[src/rtl/div_pkg.sv]
// Shared definitions for the sequential divider: default operand width and FSM encoding.
package div_pkg;

    localparam int unsigned DefaultWidth = 32;

    typedef enum logic [1:0] {
        StIdle = 2'd0,
        StCalc = 2'd1,
        StFix  = 2'd2,
        StDone = 2'd3
    } div_state_e;

endpackage

[src/rtl/div_step.sv]
// One restoring-division step: shift {rem,quo} left, trial-subtract the divisor,
// keep the difference and set the quotient LSB when it does not go negative.
module div_step #(
    parameter int unsigned WIDTH = 32
) (
    input  logic [WIDTH-1:0] rem_i,
    input  logic [WIDTH-1:0] quo_i,
    input  logic [WIDTH-1:0] div_i,
    output logic [WIDTH-1:0] rem_o,
    output logic [WIDTH-1:0] quo_o
);

    logic [WIDTH:0] partial;
    logic [WIDTH:0] diff;
    logic           borrow;
    logic           unused_diff_msb;

    // The shifted remainder needs WIDTH+1 bits; the extra borrow bit keeps a zero
    // divisor from being mistaken for a negative result.
    always_comb begin
        partial          = {rem_i, quo_i[WIDTH-1]};
        {borrow, diff}   = {1'b0, partial} - {2'b00, div_i};
        rem_o            = borrow ? partial[WIDTH-1:0] : diff[WIDTH-1:0];
        quo_o            = {quo_i[WIDTH-2:0], ~borrow};
    end

    // A kept difference is always below the divisor, so its top bit is zero.
    assign unused_diff_msb = diff[WIDTH];

endmodule

[src/rtl/seq_divider.sv]
// Multi-cycle signed/unsigned divider: one restoring step per cycle, sign fix-up at the end.
// Result = {remainder, quotient}; Done pulses WIDTH+2 cycles after Start is accepted.
module seq_divider
    import div_pkg::*;
#(
    parameter int unsigned WIDTH = DefaultWidth
) (
    input  logic               Clk,
    input  logic               Reset,
    input  logic               Start,
    input  logic               Signed,
    input  logic [WIDTH-1:0]   A,
    input  logic [WIDTH-1:0]   B,
    output logic               Busy,
    output logic               Done,
    output logic [2*WIDTH-1:0] Result
);

    localparam int unsigned CntW = $clog2(WIDTH + 1);

    div_state_e         state_q, state_d;
    logic [CntW-1:0]    cnt_q, cnt_d;
    logic [WIDTH-1:0]   rem_q, rem_d;
    logic [WIDTH-1:0]   quo_q, quo_d;
    logic [WIDTH-1:0]   dvs_q, dvs_d;
    logic               neg_quo_q, neg_quo_d;
    logic               neg_rem_q, neg_rem_d;
    logic [2*WIDTH-1:0] result_q, result_d;

    logic [WIDTH-1:0]   step_rem, step_quo;
    logic               a_neg, b_neg;

    assign a_neg = Signed & A[WIDTH-1];
    assign b_neg = Signed & B[WIDTH-1];

    div_step #(
        .WIDTH (WIDTH)
    ) u_step (
        .rem_i (rem_q),
        .quo_i (quo_q),
        .div_i (dvs_q),
        .rem_o (step_rem),
        .quo_o (step_quo)
    );

    // Next-state and datapath updates for each FSM state.
    always_comb begin
        state_d   = state_q;
        cnt_d     = cnt_q;
        rem_d     = rem_q;
        quo_d     = quo_q;
        dvs_d     = dvs_q;
        neg_quo_d = neg_quo_q;
        neg_rem_d = neg_rem_q;
        result_d  = result_q;

        unique case (state_q)
            StIdle: begin
                if (Start) begin
                    // Magnitudes as unsigned, so the most-negative value becomes 2^(WIDTH-1).
                    quo_d     = a_neg ? -A : A;
                    dvs_d     = b_neg ? -B : B;
                    rem_d     = '0;
                    cnt_d     = CntW'(WIDTH);
                    // Divide by zero keeps the all-ones quotient regardless of signs.
                    neg_quo_d = (a_neg ^ b_neg) && (|B);
                    neg_rem_d = a_neg;
                    state_d   = StCalc;
                end
            end
            StCalc: begin
                rem_d = step_rem;
                quo_d = step_quo;
                cnt_d = cnt_q - CntW'(1);
                if (cnt_q == CntW'(1)) begin
                    state_d = StFix;
                end
            end
            StFix: begin
                result_d = {neg_rem_q ? -rem_q : rem_q, neg_quo_q ? -quo_q : quo_q};
                state_d  = StDone;
            end
            StDone: begin
                state_d = StIdle;
            end
            default: begin
                state_d = StIdle;
            end
        endcase
    end

    // State registers with synchronous active-low reset.
    always_ff @(posedge Clk) begin
        if (!Reset) begin
            state_q   <= StIdle;
            cnt_q     <= '0;
            rem_q     <= '0;
            quo_q     <= '0;
            dvs_q     <= '0;
            neg_quo_q <= 1'b0;
            neg_rem_q <= 1'b0;
            result_q  <= '0;
        end else begin
            state_q   <= state_d;
            cnt_q     <= cnt_d;
            rem_q     <= rem_d;
            quo_q     <= quo_d;
            dvs_q     <= dvs_d;
            neg_quo_q <= neg_quo_d;
            neg_rem_q <= neg_rem_d;
            result_q  <= result_d;
        end
    end

    assign Busy   = (state_q == StCalc) || (state_q == StFix);
    assign Done   = (state_q == StDone);
    assign Result = result_q;

endmodule

[config.mk]
export PLATFORM = ihp-sg13g2
export DESIGN_NAME = seq_divider
export DESIGN_NICKNAME = d
export VERILOG_FILES = /design/src/rtl/div_pkg.sv /design/src/rtl/div_step.sv /design/src/rtl/seq_divider.sv
export SDC_FILE = /design/constraint.sdc
export NUM_CORES = 1
export LEC_CHECK = 0
export BUFFER_PORTS_ARGS = -buffer_cell sg13g2_buf_4
export CORE_ASPECT_RATIO = 0.8
export CORE_UTILIZATION = 40
export DETAILED_ROUTE_END_ITERATION = 12
export GPL_ROUTABILITY_DRIVEN = 0
export PLACE_DENSITY = 0.6
export SLEW_MARGIN = 20
export SYNTH_ARGS = -nofsm -noshare
export SYNTH_HDL_FRONTEND = slang
export SYNTH_HIERARCHICAL = 1
export SYNTH_SLANG_ARGS = --single-unit
[constraint.sdc]
create_clock -name Clk -period 4 [get_ports Clk]
set_input_delay 0.2 -clock Clk [delete_from_list [all_inputs] [get_ports Clk]]
set_output_delay 0.2 -clock Clk [all_outputs]
set_load 0.01 [all_outputs]
[ihp-sg13g2_excerpts/config.mk]
# Excerpt of ihp-sg13g2/config.mk
# A value set with ?= is a default, which the design's own settings replace.
export DONT_USE_CELLS += \
sg13g2_lgcp_1 \
sg13g2_sighold \
sg13g2_slgcp_1 \
sg13g2_dfrbp_2
export MIN_ROUTING_LAYER    ?= Metal2
export MAX_ROUTING_LAYER    ?= Metal5
[ihp-sg13g2_excerpts/tech.lef]
# Excerpt of ihp-sg13g2/lef/sg13g2_tech.lef
LAYER Metal2
  TYPE ROUTING ;
  DIRECTION VERTICAL ;
  PITCH 0.48 ;
  WIDTH 0.20 ;
END Metal2
LAYER Metal3
  TYPE ROUTING ;
  DIRECTION HORIZONTAL ;
  PITCH 0.42 ;
  WIDTH 0.20 ;
END Metal3
LAYER Metal4
  TYPE ROUTING ;
  DIRECTION VERTICAL ;
  PITCH 0.48 ;
  WIDTH 0.20 ;
END Metal4
LAYER Metal5
  TYPE ROUTING ;
  DIRECTION HORIZONTAL ;
  PITCH 0.42 ;
  WIDTH 0.20 ;
END Metal5
# Excerpt of ihp-sg13g2/lef/sg13g2_stdcell.lef
SITE CoreSite
  CLASS CORE ;
  SIZE 0.48 BY 3.78 ;
END CoreSite
[ihp-sg13g2_excerpts/setRC.tcl]
# Excerpt of ihp-sg13g2/setRC.tcl
# Resistance in kohm and capacitance in pF, per um of wire. Final timing uses extracted values instead.
set_layer_rc -layer Metal2 -resistance 2.53519E-03 -capacitance 1.69121E-04
set_layer_rc -layer Metal3 -resistance 1.54329E-03 -capacitance 1.82832E-04
set_layer_rc -layer Metal4 -resistance 6.31424E-04 -capacitance 1.66454E-04
set_layer_rc -layer Metal5 -resistance 6.84051E-04 -capacitance 8.57431E-05
set_wire_rc -signal -resistance 2.07259E-03 -capacitance 1.73072E-04
set_wire_rc -clock -resistance 2.48603E-03 -capacitance 1.44812E-04
[ihp-sg13g2_excerpts/cells.lib]
/* Excerpt of the cell library that the flow read, with its values unchanged. It holds, for a
   selection of cell families, the type with the most instances after synthesis of run 1. Some cells
   of the worst setup path after layout of run 1 are included. Some of that path's arcs have their
   delay table, in full. Where several tables fit an arc's edges, the slowest sets its delay; tables
   that set no delay on this path are left out. Everything else is left out. */
/* ihp-sg13g2/lib/sg13g2_stdcell_typ_1p20V_25C.lib */
library (sg13g2_stdcell_typ_1p20V_25C) {
  delay_model : table_lookup;
  capacitive_load_unit (1,pf);
  leakage_power_unit : "1pW";
  time_unit : "1ns";
  voltage_unit : "1V";
  nom_temperature : 25;
  nom_voltage : 1.2;
  operating_conditions (sg13g2_stdcell_typ_1p20V_25C) {
    process : 1;
    temperature : 25;
    voltage : 1.2;
  }
  lu_table_template (TIMING_DELAY_7x7ds1) {
    variable_1 : input_net_transition;
    variable_2 : total_output_net_capacitance;
  }
  cell (sg13g2_a221oi_1) {
    area : 14.5152;
    pin (Y) {
      direction : "output";
      function : "!((A1*A2)+(B1*B2)+C1)";
      max_capacitance : 0.3;
      timing () {
        related_pin : "B2";
        timing_sense : negative_unate;
        timing_type : combinational;
        when : "(A1 * !A2 * B1 * !C1)";
        cell_rise (TIMING_DELAY_7x7ds1) {
          index_1 ("0.0186, 0.0966, 0.174, 0.3294, 0.6408, 1.263, 2.5074");
          index_2 ("0.001, 0.0234, 0.039, 0.0648, 0.108, 0.18, 0.3");
          values ( \
            "0.107336, 0.3069, 0.444153, 0.670791, 1.05023, 1.68157, 2.73412", \
            "0.136267, 0.33759, 0.475176, 0.70241, 1.08132, 1.71433, 2.76564", \
            "0.157489, 0.364341, 0.502094, 0.729024, 1.10886, 1.74051, 2.79396", \
            "0.190059, 0.415989, 0.55627, 0.784059, 1.16386, 1.79589, 2.8489", \
            "0.23475, 0.5061, 0.657984, 0.894278, 1.27707, 1.90975, 2.9628", \
            "0.292029, 0.639331, 0.81966, 1.08393, 1.48967, 2.13348, 3.18669", \
            "0.375875, 0.83052, 1.06028, 1.38107, 1.84952, 2.54799, 3.6347" \
          );
        }
      }
    }
    pin (A1) {
      direction : "input";
      capacitance : 0.00296655;
      rise_capacitance : 0.00294125;
      fall_capacitance : 0.00299185;
    }
    pin (A2) {
      direction : "input";
      capacitance : 0.00300247;
      rise_capacitance : 0.00305076;
      fall_capacitance : 0.00295419;
    }
    pin (B1) {
      direction : "input";
      capacitance : 0.00292453;
      rise_capacitance : 0.00291621;
      fall_capacitance : 0.00293285;
    }
    pin (B2) {
      direction : "input";
      capacitance : 0.00302059;
      rise_capacitance : 0.00308525;
      fall_capacitance : 0.00295594;
    }
    pin (C1) {
      direction : "input";
      capacitance : 0.0028559;
      rise_capacitance : 0.00293337;
      fall_capacitance : 0.00277843;
    }
  }
  cell (sg13g2_buf_1) {
    area : 7.2576;
    cell_leakage_power : 110.317;
    pin (X) {
      direction : "output";
      function : "A";
      max_capacitance : 0.3;
    }
    pin (A) {
      direction : "input";
      capacitance : 0.00226339;
      rise_capacitance : 0.00229273;
      fall_capacitance : 0.00223405;
    }
  }
  cell (sg13g2_dfrbpq_1) {
    area : 48.9888;
    cell_leakage_power : 510.516;
    pin (Q) {
      direction : "output";
      function : "IQ";
      max_capacitance : 0.3;
    }
    pin (CLK) {
      direction : "input";
      capacitance : 0.00276968;
      rise_capacitance : 0.00296935;
      fall_capacitance : 0.00253673;
    }
    pin (D) {
      direction : "input";
      capacitance : 0.00141962;
      rise_capacitance : 0.00140953;
      fall_capacitance : 0.00142972;
    }
    pin (RESET_B) {
      direction : "input";
      capacitance : 0.00508666;
      rise_capacitance : 0.00509659;
      fall_capacitance : 0.00507838;
    }
    ff (IQ,IQN) {
      clear : "RESET_B'";
      clocked_on : "CLK";
      next_state : "D";
    }
  }
  cell (sg13g2_nand2b_2) {
    area : 14.5152;
    pin (Y) {
      direction : "output";
      function : "!(!A_N*B)";
      max_capacitance : 0.6;
      timing () {
        related_pin : "A_N";
        timing_sense : positive_unate;
        timing_type : combinational;
        cell_fall (TIMING_DELAY_7x7ds1) {
          index_1 ("0.0186, 0.0966, 0.174, 0.3294, 0.6408, 1.263, 2.5074");
          index_2 ("0.001, 0.0468, 0.078, 0.1296, 0.216, 0.36, 0.6");
          values ( \
            "0.0842136, 0.188233, 0.254974, 0.364938, 0.548765, 0.855287, 1.36588", \
            "0.122387, 0.226631, 0.293458, 0.40356, 0.587554, 0.894106, 1.40512", \
            "0.148539, 0.254066, 0.320917, 0.431082, 0.615266, 0.92166, 1.43262", \
            "0.18721, 0.295218, 0.362141, 0.472347, 0.656424, 0.963047, 1.47398", \
            "0.240283, 0.354225, 0.421262, 0.53126, 0.715459, 1.02227, 1.53309", \
            "0.305728, 0.43165, 0.497936, 0.608675, 0.79228, 1.09934, 1.60973", \
            "0.386684, 0.53154, 0.601177, 0.71073, 0.894434, 1.20021, 1.71059" \
          );
        }
      }
    }
    pin (A_N) {
      direction : "input";
      capacitance : 0.00219968;
      rise_capacitance : 0.00223209;
      fall_capacitance : 0.00216728;
    }
    pin (B) {
      direction : "input";
      capacitance : 0.00561566;
      rise_capacitance : 0.00570838;
      fall_capacitance : 0.00552294;
    }
  }
  cell (sg13g2_nor2_1) {
    area : 7.2576;
    cell_leakage_power : 82.9235;
    pin (Y) {
      direction : "output";
      function : "!(A+B)";
      max_capacitance : 0.3;
    }
    pin (A) {
      direction : "input";
      capacitance : 0.00304068;
      rise_capacitance : 0.00301218;
      fall_capacitance : 0.00306918;
    }
    pin (B) {
      direction : "input";
      capacitance : 0.00291906;
      rise_capacitance : 0.00299277;
      fall_capacitance : 0.00284534;
    }
  }
  cell (sg13g2_o21ai_1) {
    area : 9.072;
    cell_leakage_power : 126.64;
    pin (Y) {
      direction : "output";
      function : "!((A1+A2)*B1)";
      max_capacitance : 0.3;
    }
    pin (A1) {
      direction : "input";
      capacitance : 0.00337155;
      rise_capacitance : 0.00346418;
      fall_capacitance : 0.00327892;
    }
    pin (A2) {
      direction : "input";
      capacitance : 0.0033406;
      rise_capacitance : 0.00352754;
      fall_capacitance : 0.00315366;
    }
    pin (B1) {
      direction : "input";
      capacitance : 0.00320963;
      rise_capacitance : 0.00329962;
      fall_capacitance : 0.00311964;
    }
  }
}
; Use of the excerpt's cells after synthesis of run 1
[synth_cells_by_type]
columns = cell, count, area_um2
row1 = dfrbpq_1, 170, 8328.1
row2 = buf_1, 160, 1161.2
row3 = nor2_1, 141, 1023.3
row4 = o21ai_1, 129, 1170.3
row5 = a221oi_1, 23, 333.8
row6 = nand2b_2, 1, 14.5
row7 = types not in the excerpt (32), 1038, 10916.2
row8 = all cells, 1662, 22947.5

; Slew, load and delay along the final worst setup path of run 1
; Loads are pin plus wire capacitance. Wire resistance can move a delay away from a plain table lookup.
[layout_path_start]
path_kind = flip-flop to flip-flop
launch_clock_arrival_ns = 0.3726
[layout_path_arcs]
columns = cell, arc, edges, wire_delay_in_ns, in_slew_ns, load_pF, cell_delay_ns
row1 = dfrbpq_1, CLK to Q, rise to fall, 0.0000, 0.0266, 0.0320, 0.2318
row2 = nand2b_2, A_N to Y, fall to fall, 0.0007, 0.1035, 0.0248, 0.1788
row3 = a221oi_1, B2 to Y, fall to rise, 0.0005, 0.0904, 0.0088, 0.2040
row4 = or4_1, C to X, rise to rise, 0.0001, 0.1752, 0.0036, 0.1374
row5 = nand4_1, C to Y, rise to fall, 0.0000, 0.0312, 0.0308, 0.3197
row6 = a22oi_1, B1 to Y, fall to rise, 0.0010, 0.3607, 0.0085, 0.2047
row7 = a21oi_2, A1 to Y, rise to fall, 0.0001, 0.1584, 0.0340, 0.1688
row8 = a21o_2, B1 to X, fall to fall, 0.0004, 0.1341, 0.0118, 0.1820
row9 = a22oi_1, A1 to Y, fall to rise, 0.0001, 0.0440, 0.0047, 0.0852
row10 = o21ai_1, A1 to Y, rise to fall, 0.0000, 0.0816, 0.0234, 0.1698
row11 = buf_1, A to X, fall to fall, 0.0001, 0.1513, 0.0397, 0.1931
row12 = buf_1, A to X, fall to fall, 0.0010, 0.1286, 0.0407, 0.1892
row13 = nand2_1, A to Y, fall to rise, 0.0007, 0.1314, 0.0066, 0.0722
row14 = xnor2_1, B to Y, rise to rise, 0.0001, 0.0557, 0.0052, 0.0959
row15 = a22oi_1, A1 to Y, rise to fall, 0.0001, 0.0858, 0.0066, 0.0980
row16 = nor2_1, B to Y, fall to rise, 0.0001, 0.0936, 0.0045, 0.0798
[layout_path_end]
arrival_time_ns = 2.9882
required_time_ns = 4.2528
setup_slack_ns = 1.2646

==> impl_metrics.py, run 1 <==
metrics = {
    "timing": {
        "fmax_mhz": 366,
        "drv_fanout": 1,
        "period_needed_ps": 2740,
        "fin_skew_ps": 8.44,
        "drv_slew": 0,
        "period_share_pct": 68.4,
        "final.setup.worst_slack_ps": 1260,
        "rsz0062_at_grt": "false",
        "finalHoldViolCount": 0,
        "tightest_slew_ps": 553,
        "fin_tns_setup_ps": 0,
        "slew_headroom_pct": 78.0,
        "setup_violations": 0,
    },
    "worst_setup_path": {
        "crit_cells": 15,
        "crit_type": "register to register",
        "reg2reg_slack_ps": 1260,
        "crit_family": "compound AO/OA/AOI/OAI gates",
        "end_kind": "register",
        "crit_top_cell": "a22oi_1",
        "cp_slowest_stage_delay_ps": 320,
        "r2r-end": "rem_q[2]",
        "worstPathRequired_ps": 4250,
        "critPathSlowestCell": "nand4_1",
        "path_max_fanout": 7,
        "cp_cell_sequence": "nand2b_2 > a221oi_1 > or4_1 > nand4_1 > a22oi_1 > a21oi_2 > a21o_2 > a22oi_1 > o21ai_1 > buf_1 > buf_1 > nand2_1 > xnor2_1 > a22oi_1 > nor2_1",
        "path_buf_inv": 2,
        "start_kind": "register",
        "r2r_cells": 15,
        "arrival_ps": 2990,
        "reg2reg_from": "quo_q[31]",
    },
    "power_and_ir_drop": {
        "p_sw_share_pct": 24.0,
        "powerDensity_mw_per_mm2": 194,
        "p_seq_share_pct": 48.4,
        "p_int_mw": 4.03,
        "switchingPower_mw": 1.28,
        "comb_power_share_pct": 17.6,
        "p_clk_share_pct": 34.0,
        "leakage_nw": 1950,
        "peakVddDrop_mv": 2.71,
    },
    "detailed_routing": {
        "dr.pass1.iters": 5,
        "postRouteWirelength_um": 55000,
        "viasPerCell": 6.29,
        "dr.first_iter.drc_count": 858,
        "routed-via-count": 12600,
        "detail-route-antenna-nets": 0,
        "wl_per_cell_um": 27.5,
        "drc": 0,
    },
    "flow_run": {
        "max_cap_viol_count": 0,
    },
    "synth": {
        "synthCells": 1662,
        "synth_cell_types": 38,
        "yosysMostFrequentCell": "dfrbpq_1",
        "netlist.area_leader.share_pct": 36.3,
        "synth_area_leaders": "dfrbpq_1, xnor2_1, o21ai_1, buf_1, nor2_1",
        "ys_warn_count": 4,
        "synth_ff_type": "dfrbpq_1",
        "avgSynthCellArea_sq_um": 13.8,
        "ys_seq_elements": 170,
        "yosys.area.top_type": "dfrbpq_1",
        "ys_seq_area_share_pct": 36.3,
        "syn_area_sq_mm": 0.0230,
        "synth_top_cells_by_count": "dfrbpq_1, buf_1, nor2_1",
    },
    "hold_path": {
        "hold_path_class": "input pin to register",
        "hp-start": "A[21]",
        "min_path_cells": 3,
        "holdPathEnd": "quo_q[21]",
    },
    "global_route": {
        "antenna_found_initial": 0,
        "grt_first_pass_wirelength_um": 85800,
        "grt_max_degree": 17,
        "overflow": 0,
        "grt_usage_pct": 9.53,
        "grt_pass1_vias": 12600,
    },
    "finish": {
        "nets": 2057,
        "area_delta_synth_final_pct": 19.0,
        "insertedDiodeCount": 0,
        "drive_above_1_share_pct": 9.96,
    },
    "cts": {
        "cts_buffers": 49,
        "clkSinkCount": 170,
        "cts.reportedPaths.clkPinSlew_ps": 30,
        "insertion_delay_ps": 380,
        "cts_root_buffer": "buf_8",
        "cts_setup_buffers": 0,
        "cts_tree": "done",
        "clk_path_buf_depth": 3,
        "ctsHtreeMaxLevel": 5,
    },
    "die": {
        "tap-cell-count": 0,
        "initial_core_util_pct": 40.6,
        "core_area_sq_mm": 0.0566,
        "die_area_sq_mm": 0.0755,
        "ios": 134,
        "rows": 56,
        "dieHeight_um": 249,
        "die_w_um": 303,
    },
    "outcome": {
        "violations": "fanout limit",
        "status": "complete, but fails checks",
    },
    "place": {
        "dp_hpwl_um": 43800,
        "pre_cts_slack_ps": 1250,
        "port_buffers": 133,
    },
}
worst register-to-register path: cells and delay by family, from the launching register on:
kind,cells,stage delay (ps)
flip-flops,1,230
AO/OA/AOI/OAI,7,1120
AND/OR/NAND/NOR,5,790
buffers and inverters,2,380
XOR/XNOR,1,100
metal layers:
metal,GRT usage (%),wire length [um],share of wire (%)
Metal2,21.8,26500,48
Metal3,16.7,26800,49
Metal4,0.126,1690,3.1
Metal5,0,0,0
worst max path at each step:
stage	startpoint	endpoint
floorplan	rem_q[4]	rem_q[10]
global placement	quo_q[31]	rem_q[4]
detailed placement	quo_q[31]	rem_q[2]
CTS	quo_q[31]	rem_q[2]
global route	quo_q[31]	rem_q[2]
finish	quo_q[31]	rem_q[2]
state kept, by name, summed over array words and instances (netlist names):
signal     cells
Result        64
cnt_q          6
dvs_q         32
neg_quo_q      1
neg_rem_q      1
quo_q         32
rem_q         32
state_q        2
repair_timing:
item	CTS	global route
hold endpoints to repair	1	0
hold buffers	1	0
setup endpoints to repair	0	0
gates resized for setup	0	0
cells by family after synthesis:
family	share of synthesized area (%)
and+or+nand+nor	30.6
muxes	2.29
AOI/OAI and AO/OA	15.2
buffers and inverters	8.11
DFF	36.3
other	0.0316
xor gates and xnor gates	7.53
per-stage QoR:
step	total power [mW]	hold WS, ps	std cells	util, %	instance area [sq um]
detailed placement	3.50	281	1937	45.5	25700
floorplan	3.23	287	1831	-	24200
global route	5.51	3.38	1997	48.3	27300
finish	5.31	26.9	1997	48.3	27300
CTS	5.31	0.242	1997	48.3	27300
global placement	3.49	275	1937	45.5	25700
cells in the final DEF, fill, tap and decap left out, types with 4 or more instances in the layout:
| master | Yosys | final |
|---|---|---|
| dfrbpq_1 | 170 | 170 |
| tiehi | 1 | 170 |
| buf_1 | 160 | 155 |
| nor2_1 | 141 | 141 |
| buf_4 | 4 | 133 |
| o21ai_1 | 129 | 129 |
| nand2_1 | 112 | 112 |
| nand3_1 | 106 | 106 |
| a21oi_1 | 90 | 90 |
| xnor2_1 | 83 | 83 |
| inv_1 | 68 | 78 |
| a22oi_1 | 76 | 76 |
| nor3_1 | 75 | 75 |
| nand4_1 | 67 | 67 |
| nand2b_1 | 44 | 44 |
| xor2_1 | 36 | 36 |
| nor4_1 | 35 | 35 |
| buf_8 | 5 | 33 |
| nor2b_1 | 31 | 31 |
| or4_1 | 29 | 29 |
| mux2_1 | 29 | 29 |
| a21o_1 | 24 | 24 |
| nand3b_1 | 23 | 23 |
| a221oi_1 | 23 | 23 |
| or2_1 | 20 | 20 |
| and2_1 | 16 | 16 |
| or3_1 | 16 | 16 |
| buf_16 | 1 | 16 |
| and3_1 | 14 | 14 |
| nor4_2 | 8 | 8 |
| and4_1 | 5 | 5 |
| or2_2 | 4 | 4 |
cell type report:
cell class                      count  area [sq um]
Clock buffer                       49          1500
Sequential cell                   170          8330
Fill cell                        3459         29300
Multi-Input combinational cell   1241         12800
Clock inverter                     10          54.4
Timing Repair Buffer              289          3070
Inverter                           68           370
Tie cell                          170          1230
power groups by stage:
| stage | Combinational (mW) | Clock (mW) | Sequential, mW |
|---|---|---|---|
| final | 0.932 | 1.81 | 2.57 |
| after detailed placement | 0.917 | 0 | 2.59 |
| after floorplan | 0.684 | 0 | 2.55 |
| after CTS | 0.922 | 1.82 | 2.57 |
| after global routing | 1.03 | 1.90 | 2.58 |
| after global placement | 0.906 | 0 | 2.59 |
(Power assumes the default switching activity.)
==> run 2, diff against run 1 <==
--- a/config.mk
+++ b/config.mk
@@ -10,7 +10,7 @@
 export CORE_UTILIZATION = 40
 export DETAILED_ROUTE_END_ITERATION = 12
 export GPL_ROUTABILITY_DRIVEN = 0
-export PLACE_DENSITY = 0.6
+export PLACE_DENSITY = 0.62
 export SLEW_MARGIN = 20
 export SYNTH_ARGS = -nofsm -noshare
 export SYNTH_HDL_FRONTEND = slang
==> constraint.sdc (replaced) <==
create_clock -name Clk -period 2.5 [get_ports Clk]
set_input_delay 0.125 -clock Clk [delete_from_list [all_inputs] [get_ports Clk]]
set_output_delay 0.125 -clock Clk [all_outputs]
set_load 0.01 [all_outputs]
==> impl_metrics.py, run 2 (same netlist as run 1, synthesis figures left out) <==
metrics = {
    "cts": {
        "cts_buffers": 49,
        "cts_tree": "done",
        "cts.reportedPaths.clkPinSlew_ps": 30,
        "cts_root_buffer": "buf_8",
        "cts_setup_buffers": 0,
        "insertion_delay_ps": 380,
        "clk_path_buf_depth": 3,
        "ctsHtreeMaxLevel": 5,
        "clkSinkCount": 170,
    },
    "timing": {
        "finalHoldViolCount": 0,
        "slew_headroom_pct": 80.1,
        "final.setup.worst_slack_ps": 232,
        "fin_skew_ps": 10.1,
        "drv_slew": 0,
        "period_share_pct": 90.7,
        "fin_tns_setup_ps": 0,
        "drv_fanout": 1,
        "fmax_mhz": 441,
        "whs_ps": 18.2,
        "period_needed_ps": 2270,
        "tightest_slew_ps": 499,
        "setup_violations": 0,
        "rsz0062_at_grt": "false",
    },
    "worst_setup_path": {
        "crit_top_cell": "a22oi_1",
        "end_kind": "register",
        "reg2reg_slack_ps": 230,
        "crit_path_end": "rem_q[21]",
        "cp_cell_sequence": "nand2b_1 > and2_1 > a221oi_1 > nand4_1 > a22oi_1 > a21oi_2 > a21o_2 > a22oi_1 > o21ai_1 > buf_1 > buf_1 > nand2_1 > xnor2_1 > a22oi_1 > nor2_1",
        "worstPathRequired_ps": 2760,
        "critPathSlowestCell": "nand4_1",
        "arrival_ps": 2520,
        "crit_start": "rem_q[5]",
        "reg2reg_from": "rem_q[5]",
        "path_max_fanout": 7,
        "r2r-end": "rem_q[21]",
        "crit_cells": 15,
        "cp_slowest_stage_delay_ps": 250,
        "r2r_cells": 15,
        "crit_type": "register to register",
        "path_buf_inv": 2,
        "start_kind": "register",
        "crit_family": "compound AO/OA/AOI/OAI gates",
    },
    "finish": {
        "n_fill_cell": 3327,
        "fin_util_pct": 49.7,
        "register_area_sq_mm": 0.00833,
        "insertedDiodeCount": 0,
        "instances_no_fill": 2056,
        "largest_register_ffs": 64,
        "fin_area_sq_mm": 0.0281,
        "multiInputGateArea_sq_mm": 0.0128,
        "drive_above_1_share_pct": 10.1,
        "area_delta_synth_final_pct": 22.6,
        "final_cell_mix": "dfrbpq_1, tiehi, buf_1, nor2_1, buf_4",
        "nets": 2116,
    },
    "die": {
        "die_area_sq_mm": 0.0755,
        "core_area_sq_mm": 0.0566,
        "rows": 56,
        "die_w_um": 303,
        "tap-cell-count": 0,
        "initial_core_util_pct": 40.6,
        "dieHeight_um": 249,
        "ios": 134,
    },
    "outcome": {
        "violations": "fanout limit",
        "status": "complete, but fails checks",
    },
    "detailed_routing": {
        "routed-via-count": 12900,
        "postRouteWirelength_um": 55200,
        "detail-route-antenna-nets": 0,
        "wl_per_cell_um": 26.9,
        "dr.pass1.iters": 4,
        "drc": 0,
        "dr.first_iter.drc_count": 811,
        "viasPerCell": 6.29,
    },
    "flow_run": {
        "max_cap_viol_count": 0,
    },
    "place": {
        "port_buffers": 133,
        "dp_cells": 1955,
        "placed_area_sq_mm": 0.0259,
        "pre_cts_slack_ps": 317,
        "dp_hpwl_um": 43900,
    },
    "power_and_ir_drop": {
        "peakVddDrop_mv": 4.32,
        "leakage_nw": 1940,
        "powerDensity_mw_per_mm2": 303,
        "fin_total_pwr_mw": 8.53,
    },
    "global_route": {
        "grt_first_pass_wirelength_um": 86900,
        "antenna_found_initial": 0,
        "grt_usage_pct": 9.62,
        "grt_pass1_vias": 13000,
        "grt_max_degree": 17,
        "overflow": 0,
    },
    "hold_path": {
        "hold_path_class": "input pin to register",
    },
}
## run 2: cell type report
cell class                      instances  area share, %
Clock buffer                           49           5.35
Clock inverter                         10          0.193
Inverter                               68           1.32
Multi-Input combinational cell       1241           45.3
Sequential cell                       170           29.6
Tie cell                              170           4.39
Timing Repair Buffer                  348           13.8
## run 2: worst min-delay path by stage
stage | start | to | slack (ps) | cells past startpoint
2_1_floorplan | B[0] | dvs_q[0] | 230 | 2
3_3_place_gp | Result[47] | Result[47] | 280 | 2
3_5_place_dp | Result[11] | Result[11] | 280 | 2
4_1_cts | B[6] | dvs_q[6] | 0.2 | 4
5_1_grt | B[6] | dvs_q[6] | 3 | 4
6_report | Reset | Result[18] | 20 | 3
## run 2: worst register-to-register path, delay by kind of cell, from the launching register on
family	cells	stage delay [ps]
AOI/OAI and AO/OA	7	940
xor gates and xnor gates	1	90
buffers and inverters	2	270
DFF	1	230
and+or+nand+nor	5	600
## run 2: power breakdown
part / total (mW) / switching [mW] / internal (mW)
registers: 4.10 / 0.157 / 3.94
logic: 1.55 / 0.906 / 0.641
clock network: 2.88 / 0.964 / 1.91
total: 8.53 / 2.03 / 6.50
## run 2: routing by layer
metal	vias to the layer above	wire, um	GRT usage (%)
Metal1	6577	-	-
Metal2	5953	27100	22.6
Metal3	396	26300	16.5
Metal4	2	1850	0.0115
Metal5	-	4	0
## run 2: what timing repair did
item                                   CTS  global route
hold buffers                            42             0
resized for setup                        0             0
endpoints found under the hold margin   41             0
==> run 3, diff against run 2 <==
--- a/config.mk
+++ b/config.mk
@@ -7,10 +7,10 @@
 export LEC_CHECK = 0
 export BUFFER_PORTS_ARGS = -buffer_cell sg13g2_buf_4
 export CORE_ASPECT_RATIO = 0.8
-export CORE_UTILIZATION = 40
+export CORE_UTILIZATION = 30
 export DETAILED_ROUTE_END_ITERATION = 12
 export GPL_ROUTABILITY_DRIVEN = 0
-export PLACE_DENSITY = 0.62
+export PLACE_DENSITY = 0.5
 export SLEW_MARGIN = 20
 export SYNTH_ARGS = -nofsm -noshare
 export SYNTH_HDL_FRONTEND = slang
==> impl_metrics.py, run 3 (same netlist as run 1, synthesis figures left out) <==
metrics = {
    "finish": {
        "register_area_sq_mm": 0.00833,
        "nets": 2082,
        "n_fill_cell": 4968,
        "area_delta_synth_final_pct": 23.2,
        "final_common_cell": "buf_1",
        "insertedDiodeCount": 0,
        "final_cell_mix": "buf_1, tiehi, dfrbpq_1, nor2_1, buf_4",
        "largest_register_ffs": 64,
        "multiInputGateArea_sq_mm": 0.0128,
        "drive_above_1_share_pct": 10.2,
    },
    "timing": {
        "fin_tns_setup_ps": 0,
        "finalHoldViolCount": 0,
        "fmax_mhz": 443,
        "drv_fanout": 1,
        "fin_skew_ps": 5.06,
        "final.setup.worst_slack_ps": 244,
        "slew_headroom_pct": 76.8,
        "drv_slew": 0,
        "period_share_pct": 90.2,
        "period_needed_ps": 2260,
        "tightest_slew_ps": 581,
        "setup_violations": 0,
    },
    "power_and_ir_drop": {
        "switchingPower_mw": 2.21,
        "p_seq_share_pct": 42.7,
        "leakage_nw": 3110,
        "p_clk_share_pct": 41.3,
        "p_sw_share_pct": 22.9,
        "powerDensity_mw_per_mm2": 341,
        "p_int_mw": 7.42,
        "fin_total_pwr_mw": 9.63,
        "comb_power_share_pct": 16.1,
        "peakVddDrop_mv": 7.21,
    },
    "detailed_routing": {
        "routed-via-count": 12600,
        "detail-route-antenna-nets": 0,
        "wl_metal2_um": 28500,
        "dr.pass1.iters": 5,
        "metal3_length_um": 29300,
        "drc": 0,
        "wl_metal4_um": 1790,
        "postRouteWirelength_um": 59500,
        "viasPerCell": 6.25,
        "dr.first_iter.drc_count": 733,
        "wl_per_cell_um": 29.4,
    },
    "global_route": {
        "grt_usage_pct": 7.99,
        "grtUsagemetal3_pct": 14.5,
        "grt_max_degree": 17,
        "grt_busiest_layer": "Metal2",
        "overflow": 0,
        "grt_use_metal2_pct": 17.5,
        "grt_pass1_vias": 12900,
        "grt_first_pass_wirelength_um": 90800,
        "grtUsagemetal4_pct": 0.138,
        "antenna_found_initial": 0,
    },
    "outcome": {
        "violations": "fanout limit",
        "status": "complete, but fails checks",
    },
    "cts": {
        "cts_tree": "done",
        "cts_buffers": 49,
        "clkSinkCount": 170,
        "clk_path_buf_depth": 3,
        "insertion_delay_ps": 300,
        "cts_root_buffer": "buf_16",
        "cts.reportedPaths.clkPinSlew_ps": 20,
        "ctsHtreeMaxLevel": 5,
    },
    "die": {
        "die_w_um": 344,
        "initial_core_util_pct": 30.3,
        "tap-cell-count": 0,
        "dieHeight_um": 282,
        "die_area_sq_mm": 0.0972,
        "rows": 65,
        "core_area_sq_mm": 0.0758,
        "ios": 134,
    },
    "worst_setup_path": {
        "path_max_fanout": 6,
        "crit_type": "register to register",
        "arrival_ps": 2430,
        "start_kind": "register",
        "worstPathRequired_ps": 2670,
        "end_kind": "register",
    },
    "place": {
        "port_buffers": 133,
        "dp_hpwl_um": 47800,
        "pre_cts_slack_ps": 225,
    },
    "hold_path": {
        "hold_path_class": "input pin to register",
    },
    "flow_run": {
        "max_cap_viol_count": 0,
    },
}
==> run 3: changes by cell type in the layout (fill, tap and decap cells not counted), moves of 2 or more <==
| cell | delta |
|---|---|
| buf_1 | +8 |
| buf_16 | +33 |
| buf_2 | -4 |
| buf_8 | -32 |
| dfrbpq_1 | -2 |
| dfrbpq_2 | +2 |
| dlygate4sd3_1 | -40 |
==> run 3: layer usage <==
metal | vias up | share of wire (%)
Metal5 | - | 0
Metal4 | 0 | 3.0
Metal3 | 288 | 49
Metal2 | 5817 | 48
Metal1 | 6527 | -
==> run 3: worst max-delay path: stages, from the launching register on <==
cell,delay (ps)
dfrbpq_1,240
nand2b_1,120
nand4_1,190
or4_1,240
nand4_1,90
buf_1,150
a221oi_1,90
buf_1,150
a221oi_1,230
o21ai_1,120
a21oi_1,100
xnor2_1,100
nand2_1,80
xnor2_1,110
a22oi_1,80
nor2_1,40
==> run 3: what timing repair did <==
action | 4_1_cts | 5_1_grt
hold endpoints to repair | 1 | 1
setup buffers | 0 | 2
gates resized for setup | 0 | 2
hold buffers | 1 | 1
endpoints found under the setup margin | 0 | 2
==> run 3: worst paths after layout <==
check | startpoint | to | slack [ps] | cells after the start
min reg2reg | Result[47] | Result[47] | 280 | 2
max reg2reg | dvs_q[5] | rem_q[18] | 240 | 15
min | A[15] | quo_q[15] | 40 | 3
max | dvs_q[5] | rem_q[18] | 240 | 15
==> run 3: final cells by class <==
| type | instances | share of cell area (%) |
|---|---|---|
| clock buffers | 49 | 7.86 |
| clock inverters | 10 | 0.193 |
| inverters | 68 | 1.31 |
| multi-input cells | 1241 | 45.1 |
| flip-flops and latches | 170 | 29.5 |
| tie cells | 170 | 4.37 |
| repair buffers | 314 | 11.7 |
==> run 3: power groups by stage <==
stage	sequential [mW]	clock (mW)	combinational, mW
2_1_floorplan	4.07	0	1.09
3_3_place_gp	4.13	0	1.53
3_5_place_dp	4.13	0	1.54
4_1_cts	4.11	4.02	1.55
5_1_grt	4.13	4.15	1.72
6_report	4.11	3.97	1.55
==> run 3: stage by stage <==
step / utilization [%] / instance area, sq um / hold slack [ps] / std cells
2_1_floorplan: - / 24200 / 231 / 1831
3_3_place_gp: 34.2 / 25900 / 278 / 1959
3_5_place_dp: 34.2 / 25900 / 280 / 1959
4_1_cts: 37.2 / 28200 / 0.0107 / 2019
5_1_grt: 37.3 / 28300 / 11.5 / 2022
6_report: 37.3 / 28300 / 39.8 / 2022
